<file path="config.mk">
export PLATFORM = asap7
export DESIGN_NAME = alu_cmd_sequencer
export DESIGN_NICKNAME = d
export VERILOG_FILES = /design/src/rtl/alu_cmd_sequencer.sv
export SDC_FILE = /design/constraint.sdc
export NUM_CORES = 1
export LEC_CHECK = 0
export BUFFER_PORTS_ARGS = -buffer_cell BUFx2_ASAP7_75t_R
export CORE_UTILIZATION = 50
export CORNER = WC
export CTS_CLUSTER_SIZE = 16
export DETAILED_ROUTE_END_ITERATION = 10
export HOLD_SLACK_MARGIN = 15.0
export MAX_ROUTING_LAYER = M5
export PLACE_DENSITY = 0.81
export SLEW_MARGIN = 40
export SYNTH_ARGS = -nofsm -noshare
export SYNTH_HDL_FRONTEND = slang
export SYNTH_HIERARCHICAL = 1
export SYNTH_MINIMUM_KEEP_SIZE = 0
export SYNTH_SLANG_ARGS = --single-unit
export TNS_END_PERCENT = 50
</file>
<file path="constraint.sdc">
# times in ps, capacitances in fF
create_clock -name clk -period 1528 [get_ports clk]
set_input_delay 152.8 -clock clk [delete_from_list [all_inputs] [get_ports clk]]
set_output_delay 152.8 -clock clk [all_outputs]
set_load 1 [all_outputs]
</file>
<file path="src/rtl/alu_cmd_sequencer.sv">
// Command front-end for the 4-bit ALU: queues commands, issues one at a time, returns results; ALU_DIVZERO_FLAG_EN adds res_divz.
// Latency: accept at edge N, issue at N+1, result valid from N+2; one result per 2 cycles when streaming.
// Backpressure: cmd_ready = !fifo_full (registered); a result is held stable until res_ready.

module cmd_fifo #(
  parameter int WIDTH = 8,
  parameter int DEPTH = 4
) (
  input  logic             clk,
  input  logic             rst,
  input  logic             push,
  input  logic [WIDTH-1:0] push_dat,
  input  logic             pop,
  output logic [WIDTH-1:0] pop_dat,
  output logic             full,
  output logic             empty
);
  localparam int AW = (DEPTH > 1) ? $clog2(DEPTH) : 1;
  localparam int CW = AW + 1;

  logic [WIDTH-1:0] mem [DEPTH];
  logic [AW-1:0]    wr_ptr;
  logic [AW-1:0]    rd_ptr;
  logic [CW-1:0]    count;
  logic [CW-1:0]    count_nxt;
  logic             push_ok;
  logic             pop_ok;

  assign push_ok = push && !full;
  assign pop_ok  = pop && !empty;

  always_comb begin
    count_nxt = count;
    if (push_ok && !pop_ok) begin
      count_nxt = count + CW'(1);
    end else if (!push_ok && pop_ok) begin
      count_nxt = count - CW'(1);
    end
  end

  // Flags are registered so the ready seen upstream never depends on this cycle's pop.
  always_ff @(posedge clk or posedge rst) begin
    if (rst) begin
      wr_ptr <= '0;
      rd_ptr <= '0;
      count  <= '0;
      full   <= 1'b0;
      empty  <= 1'b1;
    end else begin
      if (push_ok) wr_ptr <= wr_ptr + AW'(1);
      if (pop_ok)  rd_ptr <= rd_ptr + AW'(1);
      count <= count_nxt;
      full  <= (count_nxt == CW'(DEPTH));
      empty <= (count_nxt == '0);
    end
  end

  always_ff @(posedge clk) begin
    if (push_ok) mem[wr_ptr] <= push_dat;
  end

  assign pop_dat = mem[rd_ptr];

endmodule

module alu_cmd_sequencer #(
  parameter int FIFO_DEPTH = 4
) (
  input  logic       clk,
  input  logic       rst,
  input  logic       cmd_valid,
  output logic       cmd_ready,
  input  logic [3:0] cmd_a,
  input  logic [3:0] cmd_b,
  input  logic [2:0] cmd_opcode,
  input  logic [1:0] cmd_logic_sel,
  output logic [3:0] alu_a,
  output logic [3:0] alu_b,
  output logic [2:0] alu_opcode,
  output logic [1:0] alu_logic_sel,
  input  logic [7:0] alu_result,
  output logic       res_valid,
  input  logic       res_ready,
  output logic [7:0] res_data,
  output logic [2:0] res_opcode,
  output logic       res_divz,
  output logic [7:0] op_count
);
  typedef struct packed {
    logic [3:0] a;
    logic [3:0] b;
    logic [2:0] opcode;
    logic [1:0] logic_sel;
  } cmd_t;

  typedef enum logic [1:0] {IDLE, EXEC, DONE} state_t;

  state_t state;
  cmd_t   push_cmd;
  cmd_t   head;
  logic   fifo_full;
  logic   fifo_empty;
  logic   push;
  logic   pop;

  assign push_cmd  = '{a: cmd_a, b: cmd_b, opcode: cmd_opcode, logic_sel: cmd_logic_sel};
  assign cmd_ready = !fifo_full;
  assign push      = cmd_valid && cmd_ready;
  // Issue from IDLE, or from DONE in the same edge the current result is taken.
  assign pop = !fifo_empty &&
               ((state == IDLE) || ((state == DONE) && res_valid && res_ready));

  cmd_fifo #(
    .WIDTH ($bits(cmd_t)),
    .DEPTH (FIFO_DEPTH)
  ) u_fifo (
    .clk      (clk),
    .rst      (rst),
    .push     (push),
    .push_dat (push_cmd),
    .pop      (pop),
    .pop_dat  (head),
    .full     (fifo_full),
    .empty    (fifo_empty)
  );

  always_ff @(posedge clk or posedge rst) begin
    if (rst) begin
      state         <= IDLE;
      alu_a         <= '0;
      alu_b         <= '0;
      alu_opcode    <= '0;
      alu_logic_sel <= '0;
      res_valid     <= 1'b0;
      res_data      <= '0;
      res_opcode    <= '0;
      op_count      <= '0;
`ifdef ALU_DIVZERO_FLAG_EN
      res_divz      <= 1'b0;
`endif
    end else begin
      if (pop) begin
        alu_a         <= head.a;
        alu_b         <= head.b;
        alu_opcode    <= head.opcode;
        alu_logic_sel <= head.logic_sel;
      end
      case (state)
        IDLE: begin
          if (pop) state <= EXEC;
        end
        EXEC: begin
          res_data   <= alu_result;
          res_opcode <= alu_opcode;
          res_valid  <= 1'b1;
`ifdef ALU_DIVZERO_FLAG_EN
          res_divz   <= ((alu_opcode == 3'b011) || (alu_opcode == 3'b111)) && (alu_b == 4'h0);
`endif
          state      <= DONE;
        end
        DONE: begin
          if (res_valid && res_ready) begin
            res_valid <= 1'b0;
            op_count  <= op_count + 8'd1;
            state     <= pop ? EXEC : IDLE;
          end
        end
        default: state <= IDLE;
      endcase
    end
  end

`ifndef ALU_DIVZERO_FLAG_EN
  assign res_divz = 1'b0;
`endif

endmodule

</file>
---- Word level (Yosys, flattened, before mapping) ----
Memories as Yosys holds them, arrays and structs flattened. A register that Yosys moved wholly into a read port is not among the register bits.
Cells that the tools add are included.
operators by class
  multiplexer cells ....................... 10
  reduce and logical (&&, ||, !) cells .... 20
  equal/unequal tests ..................... 5
  add/sub/neg operators ................... 5
operators by type and width
  kind                                                   count
  logical AND 1 bit                                      9
  adder 8 x 1 -> 8 bit, second input constant            1
  two-way mux 3 bit                                      2
  case mux 2 bit (3 select lines)                        1
  AND reduction 2 bit                                    3
  adder 2 x 1 -> 2 bit, second input constant            2
  zero test 1 bit                                        4
  two-way mux 1 bit                                      4
  two-way mux 2 bit                                      2
  adder 3 x 1 -> 3 bit, second input constant            1
  equality test 3 bit, second input constant             1
  zero test 3 bit                                        1
  subtractor 3 x 1 -> 3 bit, second input constant       1
  equality test 2 x 1 -> 1 bit, second input constant    1
  equality test 2 bit, second input constant             1
  zero test 2 bit                                        1
  inequality test 2 x 1 -> 1 bit, second input constant  1
  inequality test 2 bit, second input constant           1
  case mux 1 bit (2 select lines)                        1
  nonzero test 2 bit                                     1
  logical OR 1 bit                                       1
storage, ports and cells
  output and inout port bits .............. 35
  register bits after elaboration ......... 31
  input port bits ......................... 25
  word-level logic and storage cells ...... 51
  memories kept ........................... 1
  RAM bits ................................ 52
memory list
  name        words  bits a word  rd ports  clocked after Yosys merged registers in  wr ports  line  RTL
  u_fifo.mem  4      13           1         1                                        1         21    logic [WIDTH-1:0] mem [DEPTH];

---- Longest topological paths before layout ----
  word-level depth ........................ 10
  gate-level depth with buffers ........... 9
  mapped depth without buffers ............ 8

---- Hierarchy ----
Netlist, hierarchy kept.
modules (own cells, without submodules)
  module             times used  area each (µm²)  cells each
  cmd_fifo           1           42.311           318
  alu_cmd_sequencer  1           23.284           160

---- Worst setup path after synthesis ----
Ideal clock, no wire load.
  kind .................................... input -> register
  start point ............................. input port res_ready
  end point ............................... register u_fifo.empty
  cell stages on the path ................. 8
  required time ........................... 1,494.6 ps
  data arrival time ....................... 500.4 ps
  path slack .............................. 994.2 ps
  setup time .............................. 33.4 ps
  cells stage by stage .................... AO21x1 NAND2x1 BUFx2 INVx1 NAND2x2 AND4x1 AO32x1 OR2x2
between the ends
  longest elaborated chain between the ends .. 8
ends and longest elaborated chain
  what                                                    line    RTL
  start: declaration                                      83      input logic res_ready,
  logical AND 1 bit *                                     111     ((state == IDLE) || ((state == DONE) && res_valid && res_ready));
  logical OR 1 bit *                                      111
  logical AND 1 bit *                                     110     assign pop = !fifo_empty &&
  named net pop                                           104     logic pop;
  logical AND 1 bit *                                     30      assign pop_ok = pop && !empty;
  logical AND 1 bit or zero test 1 bit (tied branches)    36, 34
  two-way mux 3 bit or logical AND 1 bit (tied branches)  36, 34
  two-way mux 3 bit *                                     34      if (push_ok && !pop_ok) begin
  zero test 3 bit *                                       54      empty <= (count_nxt == '0);
  end signal: assignment                                  54
  end: declaration                                        16      output logic empty
Mark *: on every way through the listed nets, which the timed path passes. The rest lies on a longest branch.
A chain may end at the register's enable or synchronous reset.

---- Worst setup path after layout ----
  start point ............................. register state[0]
  end point ............................... register u_fifo.empty
between the ends
  longest elaborated chain between the ends .. 10
ends and longest elaborated chain
  what                                                    line    RTL
  start: declaration                                      98      state_t state;
  start signal: assignment                                165     state <= pop ? EXEC : IDLE;
  equality test 2 bit                                     111
  logical AND 1 bit (2 in series)                         111
  logical OR 1 bit *                                      111
  logical AND 1 bit *                                     110
  named net pop                                           104
  logical AND 1 bit *                                     30
  logical AND 1 bit or zero test 1 bit (tied branches)    36, 34
  two-way mux 3 bit or logical AND 1 bit (tied branches)  36, 34
  two-way mux 3 bit *                                     34
  zero test 3 bit *                                       54
Marked as above.

==> impl_metrics.json <==
{
  "slew_headroom_pct": 49.5,
  "final_area_um2": 74.2,
  "min_period_ps": 697,
  "synth_compound_gate_area_share_pct": 20.2,
  "synth.distinct_cells": 34,
  "status": "finished clean",
  "cts_resized": 0,
  "slew_violations": 0,
  "synth_adder_area_share_pct": 0,
  "num-fill-cells": 626,
  "drc": 0,
  "synth_comb_area_leader": "compound AO/OA/AOI/OAI gates",
  "dpl-instance-area_um2": 71.5,
  "cp_slowest_stage_delay_ps": 155,
  "cts_tree": "built",
  "dieArea_um2": 181,
  "cts-root-buf": "BUFx4",
  "arrival_ps": 765,
  "grt_use_total_pct": 9.66,
  "wl_per_cell_um": 1.58,
  "grt_pass1_vias": 3952,
  "grt_max_degree": 55,
  "cts.sinks": 96,
  "critPathKind": "reg2reg",
  "wl_m4_um": 91,
  "port_buffers": 58,
  "gr-total-overflow": 0,
  "syn_inst": 478,
  "start_util_pct": 50.8,
  "grt_pass1_wl_mm": 1.75,
  "end_kind": "register",
  "area_growth_pct": 13.2,
  "clk_latency_ps": 95,
  "skew_ps": 7.52,
  "clock_path_buffers": 2,
  "ios": 60,
  "fmax_mhz": 1430,
  "cts.clk_slew.worst_paths_ps": 42,
  "p_per_area_mw_per_mm2": 4290,
  "yosysWarnings": 33,
  "core_um2": 129,
  "fin_nets": 598,
  "synth_xor_xnor_area_share_pct": 3.02,
  "synth_area_per_cell_um2": 0.137,
  "rsz0062_at_grt": "false",
  "die_h_um": 13.5,
  "hp-class": "in2async",
  "crit_top_cell": "INVx1",
  "ys_seq_area_share_pct": 48.5,
  "power_uw": 318,
  "h-tree-depth": 3,
  "ctsHoldBuffers": 0,
  "drive_gt1_share_pct": 29.8,
  "tightest_slew_ps": 162,
  "place_congestion": 0.569,
  "cts_buffers": 9,
  "mostFrequentLayoutCells": "76 x AO21x1, 72 x INVx1, 69 x NOR2x1",
  "synth_seq_cells": 96,
  "cts_setup_buffers": 0,
  "cp-start-kind": "register",
  "post-dp-hpwl_um": 761,
  "setup_viol": 0,
  "ir_drop_mv": 1.26,
  "die-width_um": 13.5,
  "finalHoldViolCount": 0,
  "cpMaxStageDelayCell": "DFFASRHQNx1",
  "path_cells": "INVx1, NOR2x1, NAND2x1, INVx1, NAND2x2, AND4x1, AO32x1, OR2x2",
  "dr.first_iter.drc_count": 64,
  "wirelength_mm": 1.05,
  "wl_m3_um": 498,
  "final_common_cell": "AO21x1",
  "synthSimpleGateAreaFrac_pct": 17.6,
  "tns_ps": 0,
  "num_rows": 42,
  "antenna_cells": 0,
  "num_vias": 4087,
  "first_pass_iters": 2,
  "via_per_inst": 6.17,
  "finalCritPeriodShare_pct": 45.6,
  "finish.utilization_pct": 57.4,
  "wl_m2_um": 431,
  "maxCapViolCount": 0,
  "drtAntennaViolNets": 0,
  "required_ps": 1596,
  "syn-cell-area_um2": 65.6,
  "crit_fanout": 15,
  "p_leak_nw": 732
}
worst max-delay path: cells and delay by family, from the launching register on:
family                 cells  cell delay (ps)
AO/OA/AOI/OAI              1               47
buffers and inverters      2              130
flip-flops                 1              155
AND/OR/NAND/NOR            5              336
report_power, final:
part	total, mW	internal (mW)	switching [mW]
clock network	0.0323	0.0142	0.0182
logic	0.153	0.0858	0.0668
registers	0.133	0.111	0.0218
metal layers:
| layer | share of wire, % | global-route usage (%) | up-vias |
|---|---|---|---|
| M5 | 2.6 | 2.48 | 0 |
| M2 | 41 | 17.1 | 2157 |
| M4 | 8.7 | 2.06 | 26 |
| M3 | 48 | 14.7 | 223 |
| M1 | - | - | 1681 |
| M6 | 0 | - | 0 |
| M7 | 0 | - | - |
through the flow:
| stage | hold slack, ps | setup slack [ps] | instances |
|---|---|---|---|
| after floorplan | 102 | 994 | 520 |
| after global placement | 100 | 860 | 634 |
| after detailed placement | 101 | 844 | 640 |
| after CTS | 80.9 | 837 | 656 |
| after global routing | 80.5 | 799 | 662 |
| final | 82.4 | 831 | 662 |
synthesized netlist by cell type, drive strengths merged:
master / count / share of area, %
BUF: 29 / 5.4
OAI21: 1 / 0.18
AND2: 5 / 0.67
OR4: 4 / 0.64
OR3: 13 / 1.7
OA211: 14 / 2.5
NAND2: 17 / 2.4
OA21: 27 / 4.2
AO21: 93 / 13
OAI22: 1 / 0.22
TIEHI: 2 / 0.13
AO32: 2 / 0.36
AND5: 3 / 0.53
DFFHQN: 52 / 23
NOR2: 69 / 9.2
TIELO: 1 / 0.067
INV: 74 / 5.0
DFFASRHQN: 44 / 25
OR5: 2 / 0.36
XOR2: 1 / 0.24
XNOR2: 11 / 2.8
AND4: 8 / 1.3
OR2: 5 / 0.67
sequential cells by signal, indices dropped and copies added, names as in the netlist:
signal / count
u_fifo/count: 3
u_fifo/empty: 1
state: 2
u_fifo/wr_ptr: 2
alu_a: 4
alu_logic_sel: 2
op_count: 8
u_fifo/mem: 52
alu_opcode: 3
res_data: 8
res_opcode: 3
res_valid: 1
u_fifo/full: 1
alu_b: 4
u_fifo/rd_ptr: 2
cells by family after synthesis:
family,count (synthesis)
compound gates,138
simple gates,126
buf+inv,103
flops,96
xor+xnor,12
other cells,3
layout make-up:
cell class                 count  area, µm²  area share (%)
clock inverter                 2      0.175           0.236
clock buffer                  14       1.52            2.04
sequential                    96       31.8            42.9
timing repair buffer          71       6.20            8.35
tap                           84       2.45            3.30
tie                           45       1.97            2.65
multi-input combinational    276       26.8            36.1
inverter                      74       3.30            4.44
worst paths after layout:
check | slack [ps] | to | depth (start not counted) | from
worst max-delay path | 831 | u_fifo/empty$_DFF_PP1_ | 8 | state[0]$_DFFE_PP0P_
worst min-delay path | 82 | u_fifo/count[1]$_DFF_PP0_ | 2 | rst
worst max register to register | 831 | u_fifo/empty$_DFF_PP1_ | 8 | state[0]$_DFFE_PP0P_
worst min register to register | 100 | op_count[7]$_DFFE_PP0P_ | 2 | op_count[7]$_DFFE_PP0P_
max in group asynchronous | 1373 | u_fifo/empty$_DFF_PP1_ | 2 | rst
min in group clk | 93 | u_fifo/mem[0][9]$_DFFE_PP_ | 2 | cmd_a[0]
No activity file was read; power rests on OpenSTA's default activity.
